`src/rtl/jtpopeye_inputs_if.sv`:
```
`timescale 1ns/1ps
// Bus bundle between the platform I/O layer and the Popeye cabinet input conditioner.
// The master drives the raw inputs; the slave returns the game-facing controls.
interface jtpopeye_inputs_if;
    logic [10:0] ps2_key;
    logic [15:0] joy_0;
    logic [15:0] joy_1;
    logic        pause_clr;
    logic [4:0]  joystick1;
    logic [4:0]  joystick2;
    logic [1:0]  start_button;
    logic        coin_input;
    logic        pause;

    modport master (
        output ps2_key, joy_0, joy_1, pause_clr,
        input  joystick1, joystick2, start_button, coin_input, pause
    );

    modport slave (
        input  ps2_key, joy_0, joy_1, pause_clr,
        output joystick1, joystick2, start_button, coin_input, pause
    );
endinterface

```
`src/rtl/jtpopeye_inputs.sv`:
```
`timescale 1ns/1ps
// Cabinet input conditioner for jtpopeye_game: keyboard decode, pad merge, per-channel
// debounce, opposing-direction resolution, coin pulse stretching and the pause latch.
module jtpopeye_inputs #(
    parameter int DEB_CNT     = 40000,
    parameter int COIN_CYCLES = 800000
) (
    input  logic             clk,
    input  logic             rst_n,
    jtpopeye_inputs_if.slave bus
);
    localparam int NCH = 14;
    localparam int DW  = $clog2(DEB_CNT + 1);
    localparam int CW  = $clog2(COIN_CYCLES + 1);
    localparam logic [DW-1:0] DEB_LAST  = DW'(DEB_CNT - 1);
    // The edge cycle itself supplies one clock of low time, so the counter holds the rest.
    localparam logic [CW-1:0] COIN_LOAD = CW'(COIN_CYCLES - 1);

    localparam int CH_COIN  = 7;
    localparam int CH_PAUSE = 8;

    logic            r_kbd_tog;
    logic            r_kbd_armed;
    logic [8:0]      r_kbd;
    logic [4:0]      w_kbd_map;
    logic            w_kbd_hit;
    logic [3:0]      w_kbd_idx;
    logic            w_kbd_evt;

    logic [8:0]      w_joy1;
    logic [NCH-1:0]  w_raw;
    logic [NCH-1:0]  r_deb;
    logic [DW-1:0]   r_cnt [NCH];

    logic [4:0]      w_p1;
    logic [4:0]      w_p2;
    logic [4:0]      r_joy1;
    logic [4:0]      r_joy2;
    logic [1:0]      r_start;

    logic            r_coin_prev;
    logic            w_coin_rise;
    logic [CW-1:0]   r_coin_cnt;
    logic            r_coin_n;

    logic            r_pause_prev;
    logic            w_pause_rise;
    logic            r_pause;

    logic            w_unused;

    // Scan code to player-1 channel index: {hit, index}; channels follow the pad bit order.
    function automatic logic [4:0] kbd_map(input logic [7:0] code);
        case (code)
            8'h74:   kbd_map = {1'b1, 4'd0};
            8'h6B:   kbd_map = {1'b1, 4'd1};
            8'h72:   kbd_map = {1'b1, 4'd2};
            8'h75:   kbd_map = {1'b1, 4'd3};
            8'h14:   kbd_map = {1'b1, 4'd4};
            8'h05:   kbd_map = {1'b1, 4'd5};
            8'h06:   kbd_map = {1'b1, 4'd6};
            8'h04:   kbd_map = {1'b1, 4'd7};
            8'h0C:   kbd_map = {1'b1, 4'd8};
            default: kbd_map = {1'b0, 4'd0};
        endcase
    endfunction

    assign w_kbd_map = kbd_map(bus.ps2_key[7:0]);
    assign w_kbd_hit = w_kbd_map[4];
    assign w_kbd_idx = w_kbd_map[3:0];
    // Arming stops a toggle bit left high across reset from replaying a stale event.
    assign w_kbd_evt = r_kbd_armed & (bus.ps2_key[10] ^ r_kbd_tog);

    // Keyboard event detection and make/break latches.
    always_ff @(posedge clk or negedge rst_n) begin
        if (!rst_n) begin
            r_kbd_tog   <= 1'b0;
            r_kbd_armed <= 1'b0;
            r_kbd       <= 9'd0;
        end else begin
            r_kbd_tog   <= bus.ps2_key[10];
            r_kbd_armed <= 1'b1;
            if (w_kbd_evt && w_kbd_hit) begin
                r_kbd[w_kbd_idx] <= bus.ps2_key[9];
            end
        end
    end

    // Channels 0..8: P1 R,L,D,U,punch,start1,start2,coin,pause; 9..13: P2 R,L,D,U,punch.
    assign w_joy1 = {bus.joy_0[9:6], bus.joy_0[4:0]};
    assign w_raw  = {bus.joy_1[4:0], r_kbd | w_joy1};

    // Per-channel debounce: a change must persist DEB_CNT clocks to be accepted.
    always_ff @(posedge clk or negedge rst_n) begin
        if (!rst_n) begin
            r_deb <= {NCH{1'b0}};
            for (int i = 0; i < NCH; i++) begin
                r_cnt[i] <= {DW{1'b0}};
            end
        end else begin
            for (int i = 0; i < NCH; i++) begin
                if (w_raw[i] == r_deb[i]) begin
                    r_cnt[i] <= {DW{1'b0}};
                end else if (r_cnt[i] == DEB_LAST) begin
                    r_deb[i] <= w_raw[i];
                    r_cnt[i] <= {DW{1'b0}};
                end else begin
                    r_cnt[i] <= r_cnt[i] + DW'(1);
                end
            end
        end
    end

    // Opposing directions cancel each other; punch passes through.
    assign w_p1 = {r_deb[4],
                   r_deb[3] & ~r_deb[2], r_deb[2] & ~r_deb[3],
                   r_deb[1] & ~r_deb[0], r_deb[0] & ~r_deb[1]};
    assign w_p2 = {r_deb[13],
                   r_deb[12] & ~r_deb[11], r_deb[11] & ~r_deb[12],
                   r_deb[10] & ~r_deb[9],  r_deb[9]  & ~r_deb[10]};

    // Active-low registered control outputs.
    always_ff @(posedge clk or negedge rst_n) begin
        if (!rst_n) begin
            r_joy1  <= 5'h1F;
            r_joy2  <= 5'h1F;
            r_start <= 2'b11;
        end else begin
            r_joy1  <= ~w_p1;
            r_joy2  <= ~w_p2;
            r_start <= ~{r_deb[6], r_deb[5]};
        end
    end

    assign w_coin_rise = r_deb[CH_COIN] & ~r_coin_prev;

    // Coin stretcher: low for at least COIN_CYCLES, or for as long as coin is held.
    always_ff @(posedge clk or negedge rst_n) begin
        if (!rst_n) begin
            r_coin_prev <= 1'b0;
            r_coin_cnt  <= {CW{1'b0}};
            r_coin_n    <= 1'b1;
        end else begin
            r_coin_prev <= r_deb[CH_COIN];
            if (w_coin_rise) begin
                r_coin_cnt <= COIN_LOAD;
            end else if (r_coin_cnt != {CW{1'b0}}) begin
                r_coin_cnt <= r_coin_cnt - CW'(1);
            end else begin
                r_coin_cnt <= {CW{1'b0}};
            end
            r_coin_n <= ~(w_coin_rise | (r_coin_cnt != {CW{1'b0}}) | r_deb[CH_COIN]);
        end
    end

    assign w_pause_rise = r_deb[CH_PAUSE] & ~r_pause_prev;

    // Pause toggle latch; the clear wins over a same-cycle toggle.
    always_ff @(posedge clk or negedge rst_n) begin
        if (!rst_n) begin
            r_pause_prev <= 1'b0;
            r_pause      <= 1'b0;
        end else begin
            r_pause_prev <= r_deb[CH_PAUSE];
            if (bus.pause_clr) begin
                r_pause <= 1'b0;
            end else if (w_pause_rise) begin
                r_pause <= ~r_pause;
            end else begin
                r_pause <= r_pause;
            end
        end
    end

    assign bus.joystick1    = r_joy1;
    assign bus.joystick2    = r_joy2;
    assign bus.start_button = r_start;
    assign bus.coin_input   = r_coin_n;
    assign bus.pause        = r_pause;

    assign w_unused = ^{bus.joy_0[15:10], bus.joy_0[5], bus.joy_1[15:5], bus.ps2_key[8]};
endmodule

```
`src/flat_wrapper.sv`:
```
// flat-port wrapper written by rule: the top's interface ports become plain ports
module jtpopeye_inputs_flat 
#(
    parameter int DEB_CNT     = 40000,
    parameter int COIN_CYCLES = 800000
)
  (clk, rst_n, bus_ps2_key, bus_joy_0, bus_joy_1, bus_pause_clr, bus_joystick1, bus_joystick2, bus_start_button, bus_coin_input, bus_pause);
  jtpopeye_inputs_if bus_i ();
  input  logic clk;
  input  logic rst_n;
  input wire logic [$bits(bus_i.ps2_key)-1:0] bus_ps2_key;
  input wire logic [$bits(bus_i.joy_0)-1:0] bus_joy_0;
  input wire logic [$bits(bus_i.joy_1)-1:0] bus_joy_1;
  input wire logic [$bits(bus_i.pause_clr)-1:0] bus_pause_clr;
  output wire logic [$bits(bus_i.joystick1)-1:0] bus_joystick1;
  output wire logic [$bits(bus_i.joystick2)-1:0] bus_joystick2;
  output wire logic [$bits(bus_i.start_button)-1:0] bus_start_button;
  output wire logic [$bits(bus_i.coin_input)-1:0] bus_coin_input;
  output wire logic [$bits(bus_i.pause)-1:0] bus_pause;
  assign bus_i.ps2_key = bus_ps2_key;
  assign bus_i.joy_0 = bus_joy_0;
  assign bus_i.joy_1 = bus_joy_1;
  assign bus_i.pause_clr = bus_pause_clr;
  assign bus_joystick1 = bus_i.joystick1;
  assign bus_joystick2 = bus_i.joystick2;
  assign bus_start_button = bus_i.start_button;
  assign bus_coin_input = bus_i.coin_input;
  assign bus_pause = bus_i.pause;
  jtpopeye_inputs #(.DEB_CNT(DEB_CNT), .COIN_CYCLES(COIN_CYCLES)) u_core (.clk(clk), .rst_n(rst_n), .bus(bus_i));
endmodule
```
`config.mk`:
```
export PLATFORM = asap7
export DESIGN_NAME = jtpopeye_inputs_flat
export DESIGN_NICKNAME = d
export VERILOG_FILES = /design/src/rtl/jtpopeye_inputs_if.sv /design/src/rtl/jtpopeye_inputs.sv /design/src/flat_wrapper.sv
export SDC_FILE = /design/constraint.sdc
export NUM_CORES = 1
export LEC_CHECK = 0
export BUFFER_PORTS_ARGS = -buffer_cell BUFx2_ASAP7_75t_R
export CORE_MARGIN = 0.5
export CORE_UTILIZATION = 30
export CORNER = WC
export DETAILED_ROUTE_END_ITERATION = 10
export HOLD_SLACK_MARGIN = 10.0
export SLEW_MARGIN = 20
export SYNTH_ARGS = -nofsm -noshare
export SYNTH_HDL_FRONTEND = slang
export SYNTH_SLANG_ARGS = --single-unit
```
`constraint.sdc`:
```
# times in ps, capacitances in fF
create_clock -name clk -period 550 [get_ports clk]
set_input_delay 82.5 -clock clk [delete_from_list [all_inputs] [get_ports clk]]
set_output_delay 82.5 -clock clk [all_outputs]
set_load 5 [all_outputs]
```
==> summary.txt, run 1 <==
Timing
  • Final Max Tran Viols: 0
  • Max Fclk: around 1900 MHz
  • Setup Skew: 12.36 ps
  • Tmin final: ~520 ps
  • Setup_tns: 0 ps
  • RSZ-0062 raised after global routing: false
  • Fin crit share: between 90% and 100%
  • Worst-Margin Slew: ~170 ps
  • Final hold viol count: 0
  • # setup viols final: 0
  • Slew headroom: between 40% and 50%

Cells and area
  • Nets@finish: 1,697
  • Antenna Cells: 0
  • Share of layout cells above drive strength 1: roughly 22%
  • Area growth syn-to-layout: 16.88%
  • Commonest non-fill, non-tap cell in the layout: TIEHIx1
  • Commonest cells after routing, fill and taps aside: 286 x TIEHIx1, 285 x DFFASRHQNx1, 199 x AND3x1

Worst setup path
  • CP peak stage delay: between 100 and 150 ps
  • Critical Path Source Type: register
  • CP max-delay cell: DFFASRHQNx1
  • R2R cell count: 6
  • CP Capture Type: register
  • Worst path cell trace: OR5x1 -> OR4x1 -> OR3x1 -> OR4x1 -> XOR2x2 -> AND2x2
  • Worst setup path class: reg -> reg
  • Crit-path max FO: 5
  • Worst Path Required: about 640 ps
  • Setup slack, reg-to-reg: roughly 25 ps
  • Cell family with most CP delay: simple AND/OR/NAND/NOR gates
  • CP dominant cell by count: OR4x1
  • Crit path buf inv count: 0
  • Worst R2R Start: u_core.r_cnt[2]
  • Worst Path Arrival: approximately 620 ps
  • Worst R2R End: u_core.r_cnt[15]

Die
  • Core area: between 600 and 700 um^2
  • Die Area: just over 700 um^2
  • Row count: 95
  • IO Pins: 60
  • Overall die height: 26.71 um
  • Die X: 26.71 um
  • Starting density of the core: a little under a third

Hold path
  • Min-delay src: bus_joy_1[2]
  • Hold Path Sink: u_core.r_deb[11]
  • Min-Delay Path Class: in -> reg
  • Hold path depth: 4

Power
  • VDD IR max: about 1.9 mV
  • Total power: approximately 0.00075 W
  • P_leak: around 2300 nW
  • Pwr dens: between 3000 and 4000 nW/um^2

Logic synthesis
  • Synth unique cells: 27
  • Synth Cell Area: ~200 um^2
  • Syn_area_per_cell: between 0.15 and 0.2 um^2
  • Ys Warns: 1
  • Register bit total from synthesis: about 290
  • Register area share after synthesis: a little over half
  • Gate Count Post-Synth: ~1,300

Clock network
  • # Post-CTS Setup Buffers: 0
  • Bufs on Longest Clock Path: 3
  • Worst skew pair latency: 127 ps
  • Htree depth: 1
  • CTS root buf: BUFx8
  • CTS tree: built
  • Num CTS Buffers: 18
  • Clock Pin Slew Worst Setup and Hold Paths: 25 ps
  • Sink Count: around 290

Detailed routing
  • ANT nets after route: 0
  • First-pass DRT Iterations: 3
  • WL final: 3281 um
  • DRT iter0 DRCs: 267
  • Avg WL per Cell: approximately 1.7 um
  • Vias: ~12,000
  • Via-per-instance ratio: approximately 6.5
  • DRC viols: 0

Place
  • Number of port buffers: 40
  • Routability-driven placement congestion ratio: 0.5327
  • Final HPWL DP: ~2300 um

GRT
  • First-pass GRT wire length: 5456 um
  • Gr usage total: around 5.6%
  • Remaining global-route overflow: 0
  • Largest net degree at the start of global routing: 50
  • Vias in the first global route: about 12,000

Outcome
  • Status: finished, final reports clean

Job
  • Max Cap Viol: 0
-- how the worst max path moves through the flow --
stage / start / end / slack [ps] / depth (start not counted)
2_1_floorplan: u_core.r_cnt[176] / u_core.r_cnt[189] / 13 / 6
3_3_place_gp: u_core.r_cnt[2] / u_core.r_cnt[15] / 35 / 6
3_5_place_dp: u_core.r_cnt[2] / u_core.r_cnt[15] / 33 / 6
4_1_cts: u_core.r_cnt[2] / u_core.r_cnt[15] / 25 / 6
5_1_grt: u_core.r_cnt[2] / u_core.r_cnt[15] / 12 / 6
6_report: u_core.r_cnt[2] / u_core.r_cnt[15] / 25 / 6
-- what timing repair did --
| item | CTS | global route |
|---|---|---|
| setup endpoints to repair | 0 | 0 |
| hold buffers | 14 | 0 |
| endpoints found under the hold margin | 49 | 0 |
-- worst reg2reg max path: cells and delay by family, from the launching register on --
kind | cells | stage delay, ps
XOR/XNOR | 1 | 53
flip-flops | 1 | 107
AND/OR/NAND/NOR | 5 | 330
-- where the power goes --
part / switching [W] / internal [W] / total [W]
sequential: 0.00000924 / 0.000301 / 0.000310
combinational: 0.0000453 / 0.0000316 / 0.0000785
clock: 0.000170 / 0.000194 / 0.000364
-- final cells by class --
| cell class | count | area (um^2) |
|---|---|---|
| Fill cell | 3117 | 426.2 |
| Sequential cell | 285 | 108.0 |
| Multi-Input combinational cell | 868 | 85.15 |
| Tie cell | 286 | 12.51 |
| Timing Repair Buffer | 111 | 8.529 |
| Tap cell | 238 | 6.940 |
| Clock buffer | 25 | 6.401 |
| Inverter | 81 | 3.543 |
| Clock inverter | 6 | 0.5832 |
-- metrics by stage --
step	area [um^2]	util, %	instances	hold WS [ps]	setup slack, ps
floorplan	210.7	-	1540	39.66	12.87
global placement	223.6	33.99	1855	83.21	35.38
detailed placement	223.6	33.99	1855	85.21	33.39
CTS	231.7	35.22	1900	12.73	25.02
global route	231.7	35.22	1900	11.45	12.39
finish	231.7	35.22	1900	13.40	25.32
-- cells by family (layout without fill, tap and decap cells) --
family | count (synthesis) | in the layout | synth area share, %
buf+inv | 101 | 223 | 2.523
compound gates | 83 | 83 | 4.560
xor+xnor | 68 | 68 | 5.509
fa+ha+maj | 2 | 2 | 0.1324
simple gates | 715 | 715 | 32.75
other cells | 1 | 286 | 0.02207
flops | 285 | 285 | 54.50
-- cell usage after synthesis, drive strengths merged --
master     count  share of area (%)
DFFASRHQN    285                 55
AND3         199                8.8
NAND2        162                7.1
OR3           82                3.6
INV           81                1.8
OR2           74                3.3
AND2          71                3.1
OR4           40                2.1
OAI21         39                2.3
XNOR2         35                2.8
XOR2          33                2.7
NOR2          28                1.2
OR5           23                1.4
BUF           20               0.74
AND4          16               0.82
AO21          16               0.71
AND5          13               0.76
OA21          13               0.67
AOI21         12               0.71
NOR3           6               0.49
MAJ            2               0.13
AO22           1              0.066
AO32           1              0.059
NAND3          1              0.081
OA211          1              0.059
TIEHI          1              0.022
-- per-layer routing --
layer  track usage, %  routed length (um)
M2              13.48                1336
M3              11.69                1674
M4              1.211                 209
M5             0.9326                  59
M6                  0                   0
M7                  0                   0
-- sequential cells by signal, indices dropped and copies added (netlist names) --
name and flops:
u_core.bus.start_button 2, u_core.r_coin_cnt 20, u_core.r_kbd 9, u_core.bus.coin_input 1, u_core.bus.pause 1, u_core.r_deb 14, u_core.r_kbd_tog 1, u_core.bus.joystick1 5
u_core.r_cnt 224, u_core.bus.joystick2 5, u_core.r_kbd_armed 1, u_core.r_pause_prev 1, u_core.r_coin_prev 1
(Power assumes the default switching activity.)
==> run 2, diff against run 1 <==
Settings changed: PLACE_DENSITY from default to 0.56.
==> run 2 against run 1 <==
  * Setup slack worse by 3.5 ps
  * Register-to-register slack got worse by 4 ps
  * Critical path depth unchanged
  * Sequential share of layout area fell by 0.079 points
  * Design area rose by 0.17%
  * Combinational power hardly changed
  * Routed wire length fell by 0.70%
  * Utilization grew 0.060 points
  * Clock skew increased by 0.19 ps
  * Critical endpoint is now u_core.r_cnt[79]
  * Largest cell class unchanged
  * Highest routed layer unchanged
==> summary.txt, run 2 (same netlist as run 1, synthesis figures left out) <==
Worst setup path
  • Worst Path Required: 643 ps (+3 ps)
  • Cell family with most CP delay: simple AND/OR/NAND/NOR gates
  • Worst path cell trace: OR5x1 -> OR5x1 -> OR3x1 -> OR3x1 -> XNOR2x2 -> AND2x2
  • Worst setup path class: reg -> reg
  • CP Capture Type: register
  • Crit-path max FO: 5 (unchanged)
  • CP max-delay cell: DFFASRHQNx1
  • CP peak stage delay: 102 ps (-5 ps)
  • Worst R2R Start: u_core.r_cnt[67]
  • CP Launch Point: u_core.r_cnt[67]
  • Crit path buf inv count: 0 (unchanged)
  • Worst Path Arrival: 621 ps (+6 ps)
  • Critical Path Source Type: register

Detailed routing
  • ANT nets after route: 0 (unchanged)
  • Via-per-instance ratio: 6.536 (-0.11%)
  • Avg WL per Cell: 1.713 um (-0.81%)
  • Wl on M2: 1378 um (+3.1%)
  • WL M4: 189 um (-9.6%)
  • Detail Route M3 WL: 1599 um (-4.5%)
  • WL final: 3258 um (-0.70%)
  • DRC viols: 0 (unchanged)
  • DRT iter0 DRCs: 338 (+27%)
  • First-pass DRT Iterations: 4 (+1)
  • Vias: 12,432 (-0.0080%)

Die
  • Core area: 657.9 um^2 (unchanged)
  • Row count: 95 (unchanged)
  • Die X: 26.71 um (unchanged)
  • Starting density of the core: 30.13% (unchanged)
  • Die Area: 713.2 um^2 (unchanged)
  • IO Pins: 60 (unchanged)
  • Overall die height: 26.71 um (unchanged)

Clock network
  • CTS root buf: BUFx8
  • Num CTS Buffers: 19 (+1)
  • Htree depth: 1 (unchanged)
  • Sink Count: 285 (unchanged)
  • Worst skew pair latency: 127 ps (about the same)
  • # Post-CTS Setup Buffers: 0 (unchanged)
  • CTS tree: built
  • Bufs on Longest Clock Path: 3 (unchanged)
  • CTS Hold Bufs: 13 (-1)
  • Clock Pin Slew Worst Setup and Hold Paths: 22 ps (-3 ps)

Place
  • Number of port buffers: 40 (unchanged)
  • Final HPWL DP: 2267 um (-2.0%)
  • Routability-driven placement congestion ratio: 0.5257 (-1.3%)
  • Placed insts: 1,857 (+0.11%)
  • Post-Place Setup Slack: 26.04 ps (-7.342 ps)
  • Area after DPL: 223.7 um^2 (about the same)

Power
  • VDD IR max: 1.853 mV (+0.16%)
  • Pwr dens: 3295 nW/um^2 (+1.4%)
  • P_leak: 2265 nW (+0.42%)

GRT
  • First-pass GRT wire length: 5388 um (-1.2%)
  • Largest net degree at the start of global routing: 55 (+10%)
  • Gr usage total: 5.568% (-0.032 points)
  • Remaining global-route overflow: 0 (unchanged)
  • Vias in the first global route: 11,515 (-2.2%)

Outcome
  • Status: finished, final reports clean

Cells and area
  • Post-route cell area: 232.1 um^2 (+0.17%)
  • Antenna Cells: 0 (unchanged)
  • Commonest cells after routing, fill and taps aside: 286 x TIEHIx1, 285 x DFFASRHQNx1, 199 x AND3x1
  • Largest registers: u_core.r_cnt (224), u_core.r_coin_cnt (20), u_core.r_deb (14)
  • Nets@finish: 1,699 (+0.12%)
  • Register area: 108.0 um^2 (unchanged)
  • Commonest non-fill, non-tap cell in the layout: TIEHIx1
  • Fin cells: 1,902 (+0.11%)
  • Multi-input gate area: 85.15 um^2 (unchanged)
  • Biggest register: u_core.r_cnt
  • Share of layout cells above drive strength 1: 22.36% (+0.093 points)
  • Layout fillers: 3,162 (+1.4%)
  • Max reg flops: 224 (unchanged)
  • Util after Layout: 35.28% (+0.060 points)
  • Area growth syn-to-layout: 17.08%

Job
  • Max Cap Viol: 0 (unchanged)

Timing
  • RSZ-0062 raised after global routing: false
  • Fin crit share: 96.03% (+0.64 points)
  • Worst-Margin Slew: 209.2 ps (+35.29 ps)
  • Final Max Tran Viols: 0 (unchanged)
  • Final hold viol count: 0 (unchanged)
  • # setup viols final: 0 (unchanged)
  • Setup_tns: 0 ps (unchanged)
  • Setup Skew: 12.55 ps (+0.1855 ps)
  • Tmin final: 528.2 ps (+3.512 ps)
  • Max Fclk: 1893 MHz (-0.66%)
  • Final WS setup: 21.81 ps (-3.512 ps)
  • Slew headroom: 34.62% (-11 points)

Hold path
  • Min-Delay Path Class: in -> reg
  • Min-delay src: bus_joy_1[2]
run 2: where the power goes:
| part | switching (W) | internal (W) |
|---|---|---|
| logic | 0.0000453 | 0.0000316 |
| clock network | 0.000170 | 0.000206 |
| registers | 0.00000889 | 0.000301 |
run 2: through the flow:
stage          total power [W]  hold WS [ps]
2_1_floorplan        0.0003703         39.66
3_3_place_gp         0.0003931         83.34
3_5_place_dp         0.0003938         85.18
4_1_cts              0.0007750         11.95
5_1_grt              0.0007954         11.56
6_report             0.0007646         16.37
run 2: worst paths after layout:
check | to | slack (ps) | cells past startpoint
min in group asynchronous | u_core.r_cnt[113] | 24 | 3
max in group asynchronous | u_core.bus.joystick1[1] | 425 | 3
min | u_core.r_deb[11] | 16 | 4
max reg2reg | u_core.r_cnt[79] | 22 | 6
max | u_core.r_cnt[79] | 22 | 6
min reg2reg | u_core.bus.joystick2[4] | 84 | 0
run 2: final cells by class:
cell class / instances / share of cell area (%)
flip-flops and latches: 285 / 46.55
tie cells: 286 / 5.390
clock inverters: 6 / 0.2199
clock buffers: 26 / 2.934
multi-input cells: 868 / 36.69
well taps: 238 / 2.990
inverters: 81 / 1.527
repair buffers: 112 / 3.700
run 2: metal layers:
metal  part of all wire [%]  vias up  GRT usage, %
M7                        0        -             0
M6                        0        0             0
M5                      2.8        0         1.063
M4                      5.8       57         1.238
M3                       49      386         11.27
M2                       42     7211         13.69
M1                        -     4778             -
run 2: worst register-to-register path, stage delays in order (launching register included):
cell and delay [ps]:
DFFASRHQNx1 102, OR5x1 97, OR5x1 102, OR3x1 68, OR3x1 56, XNOR2x2 46
AND2x2 28
==> run 3, diff against run 2 <==
Clock period 550 ps to 470 ps, I/O delays scaled along.
==> run 3 against run 2 <==
  * The flow now finishes with violations (setup timing)
  * Setup slack worse by 23 ps
  * Maximum frequency increased by 12%
  * Die area stayed put
  * Hold slack gained 2.1 ps
  * Total power rose by 18%
  * Critical path depth stayed put
  * Clock skew rose by 1.0 ps
  * Clock power is 17% higher
  * Utilization increased by 1.7 points
  * Flip-flop and latch count unchanged
  * Via count grew 5.0%
  * Non-clock buffer count is 144 higher
  * Largest power group unchanged
  * Highest routed layer unchanged
==> summary.txt, run 3 (same netlist as run 1, synthesis figures left out) <==
Clock network
  • CTS tree: built
  • Worst skew pair latency: 129 ps (about the same)
  • Bufs on Longest Clock Path: 3 (unchanged)
  • CTS root buf: BUFx8
  • Num CTS Buffers: 19 (unchanged)
  • Clock Pin Slew Worst Setup and Hold Paths: 23 ps (about the same)
  • Sink Count: 285 (unchanged)
  • Htree depth: 1 (unchanged)

Timing
  • Setup_tns: -1.670 ps (-1.670 ps)
  • Final WS setup: -1.670 ps (-23.48 ps)
  • Max Fclk: 2120 MHz (+12%)
  • Tmin final: 471.7 ps (-56.52 ps)
  • Fin crit share: 100.4% (+4.3 points)
  • Worst-Margin Slew: 210.9 ps (+1.621 ps)
  • # setup viols final: 1 (+1)
  • Hold WS: 18.45 ps (+2.078 ps)
  • Final Max Tran Viols: 0 (unchanged)
  • Final hold viol count: 0 (unchanged)
  • Slew headroom: 34.11% (-0.51 points)
  • Setup Skew: 13.55 ps (+0.9995 ps)
  • RSZ-0062 raised after global routing: true

Die
  • Die X: 26.71 um (unchanged)
  • IO Pins: 60 (unchanged)
  • Overall die height: 26.71 um (unchanged)
  • Row count: 95 (unchanged)
  • Die Area: 713.2 um^2 (unchanged)
  • Core area: 657.9 um^2 (unchanged)
  • Starting density of the core: 30.13% (unchanged)

Detailed routing
  • Detail Route M3 WL: 1711 um (+7.0%)
  • Via-per-instance ratio: 6.374 (-2.5%)
  • First-pass DRT Iterations: 3 (-1)
  • WL M4: 176 um (-6.9%)
  • DRC viols: 0 (unchanged)
  • WL final: 3425 um (+5.1%)
  • Avg WL per Cell: 1.673 um (-2.3%)
  • ANT nets after route: 0 (unchanged)
  • Wl on M2: 1449 um (+5.2%)
  • Vias: 13,048 (+5.0%)
  • DRT iter0 DRCs: 231 (-32%)

Worst setup path
  • Critical Path Source Type: register
  • Crit path buf inv count: 0 (unchanged)
  • Cell family with most CP delay: simple AND/OR/NAND/NOR gates
  • Worst setup path class: reg -> reg
  • R2R cell count: 6 (unchanged)
  • Worst Path Required: 565 ps (-78 ps)
  • Crit-path max FO: 2 (-3)
  • Worst path cell trace: OR5x1 -> OR4x1 -> OR3x1 -> OR4x1 -> XOR2x2 -> AND2x2
  • Critical path depth: 6 (unchanged)
  • CP dominant cell by count: OR4x1
  • CP Capture Type: register
  • CP max-delay cell: DFFASRHQNx1
  • Worst Path Arrival: 567 ps (-54 ps)
  • CP peak stage delay: 93 ps (-8 ps)

Cells and area
  • Nets@finish: 1,843 (+8.5%)
  • Commonest cells after routing, fill and taps aside: 286 x TIEHIx1, 285 x DFFASRHQNx1, 247 x BUFx2
  • Area growth syn-to-layout: 22.59%
  • Antenna Cells: 0 (unchanged)
  • Fin cells: 2,047 (+7.6%)
  • Register area: 108.0 um^2 (unchanged)
  • Max reg flops: 224 (unchanged)
  • Largest registers: u_core.r_cnt (224), u_core.r_coin_cnt (20), u_core.r_deb (14)
  • Share of layout cells above drive strength 1: 28.69% (+6.3 points)
  • Layout fillers: 3,249 (+2.8%)
  • Commonest non-fill, non-tap cell in the layout: TIEHIx1
  • Multi-input gate area: 85.34 um^2 (+0.22%)
  • Biggest register: u_core.r_cnt

Power
  • Int Pwr: 0.0006291 W (+17%)
  • Pwr dens: 3720 nW/um^2 (+13%)
  • VDD IR max: 2.437 mV (+31%)
  • Clk pwr share: 48.7% (-0.5 points)
  • Reg power frac: 39.8% (-0.8 points)
  • Combinational share of power: 11.5% (+1.2 points)
  • Net load switching power: 0.0002725 W (+21%)
  • P_leak: 2481 nW (+9.5%)
  • Sw frac: 30.15% (+0.79 points)

GRT
  • Largest net degree at the start of global routing: 37 (-33%)
  • Remaining global-route overflow: 0 (unchanged)
  • Gr usage total: 5.865% (+0.30 points)
  • First-pass GRT wire length: 5723 um (+6.2%)
  • Vias in the first global route: 12,321 (+7.0%)

Place
  • Routability-driven placement congestion ratio: 0.5298 (+0.78%)
  • Number of port buffers: 40 (unchanged)
  • Final HPWL DP: 2419 um (+6.7%)
  • Placed insts: 1,960 (+5.5%)

Job
  • Max Cap Viol: 0 (unchanged)

Hold path
  • Min-Delay Path Class: in -> reg
  • Hold path depth: 3 (-1)

Outcome
  • Failing checks: setup timing
  • Status: finished with violations
-- run 3: worst register-to-register path, stage delays in order, from the launching register on --
cell and delay, ps:
DFFASRHQNx1 93, OR5x1 82, OR4x1 66, OR3x1 54
OR4x1 62, XOR2x2 54, AND2x2 28
-- run 3: final timing paths --
path	startpoint	to	slack, ps
max reg2reg	u_core.r_cnt[4]	u_core.r_cnt[15]	-2
min reg2reg	u_core.r_deb[13]	u_core.bus.joystick2[4]	79
max in group asynchronous	rst_n	u_core.bus.joystick1[2]	312
min in group asynchronous	rst_n	u_core.r_cnt[179]	19
min	bus_joy_0[0]	u_core.r_deb[0]	18
max	u_core.r_cnt[4]	u_core.r_cnt[15]	-2
-- run 3: power by group through the flow --
| stage | Clock (W) | Sequential [W] | Combinational, W |
|---|---|---|---|
| 4_1_cts | 0.000452 | 0.000360 | 0.000104 |
| 3_5_place_dp | 0 | 0.000367 | 0.000101 |
| 5_1_grt | 0.000470 | 0.000360 | 0.000111 |
| 2_1_floorplan | 0 | 0.000373 | 0.0000596 |
| 3_3_place_gp | 0 | 0.000367 | 0.0000998 |
| 6_report | 0.000441 | 0.000360 | 0.000104 |
-- run 3: cell type report --
cell class,count,share of cell area [%]
tap,238,2.856
clock inverter,9,0.4500
clock buffer,24,2.658
multi-input combinational,868,35.12
inverter,81,1.458
timing repair buffer,256,7.859
tie,286,5.148
sequential,285,44.46
-- run 3: layer usage --
layer,up-vias,GRT usage (%),part of all wire (%)
M6,0,0,0
M4,63,1.146,5.1
M1,5067,-,-
M2,7571,14.15,42
M3,347,12.22,50
M5,0,1.102,2.5
M7,-,0,0
-- run 3: per-stage QoR --
step	cell area (um^2)	util (%)	power, W	worst slack (ps)
after CTS	241.4	36.69	0.0009156	-0.4900
after floorplan	211.0	-	0.0004330	-49.67
after detailed placement	231.5	35.19	0.0004680	-8.717
after global routing	243.0	36.94	0.0009409	-8.591
final	243.0	36.94	0.0009041	-1.670
after global placement	231.5	35.19	0.0004671	-5.657
-- run 3: repair_timing --
action                                  CTS  global route
hold buffers                             25             0
endpoints found under the hold margin    41             0
pin swaps                                 7            18
endpoints found under the setup margin    3            16
setup buffers                             7            22
gates resized for setup                   0             1
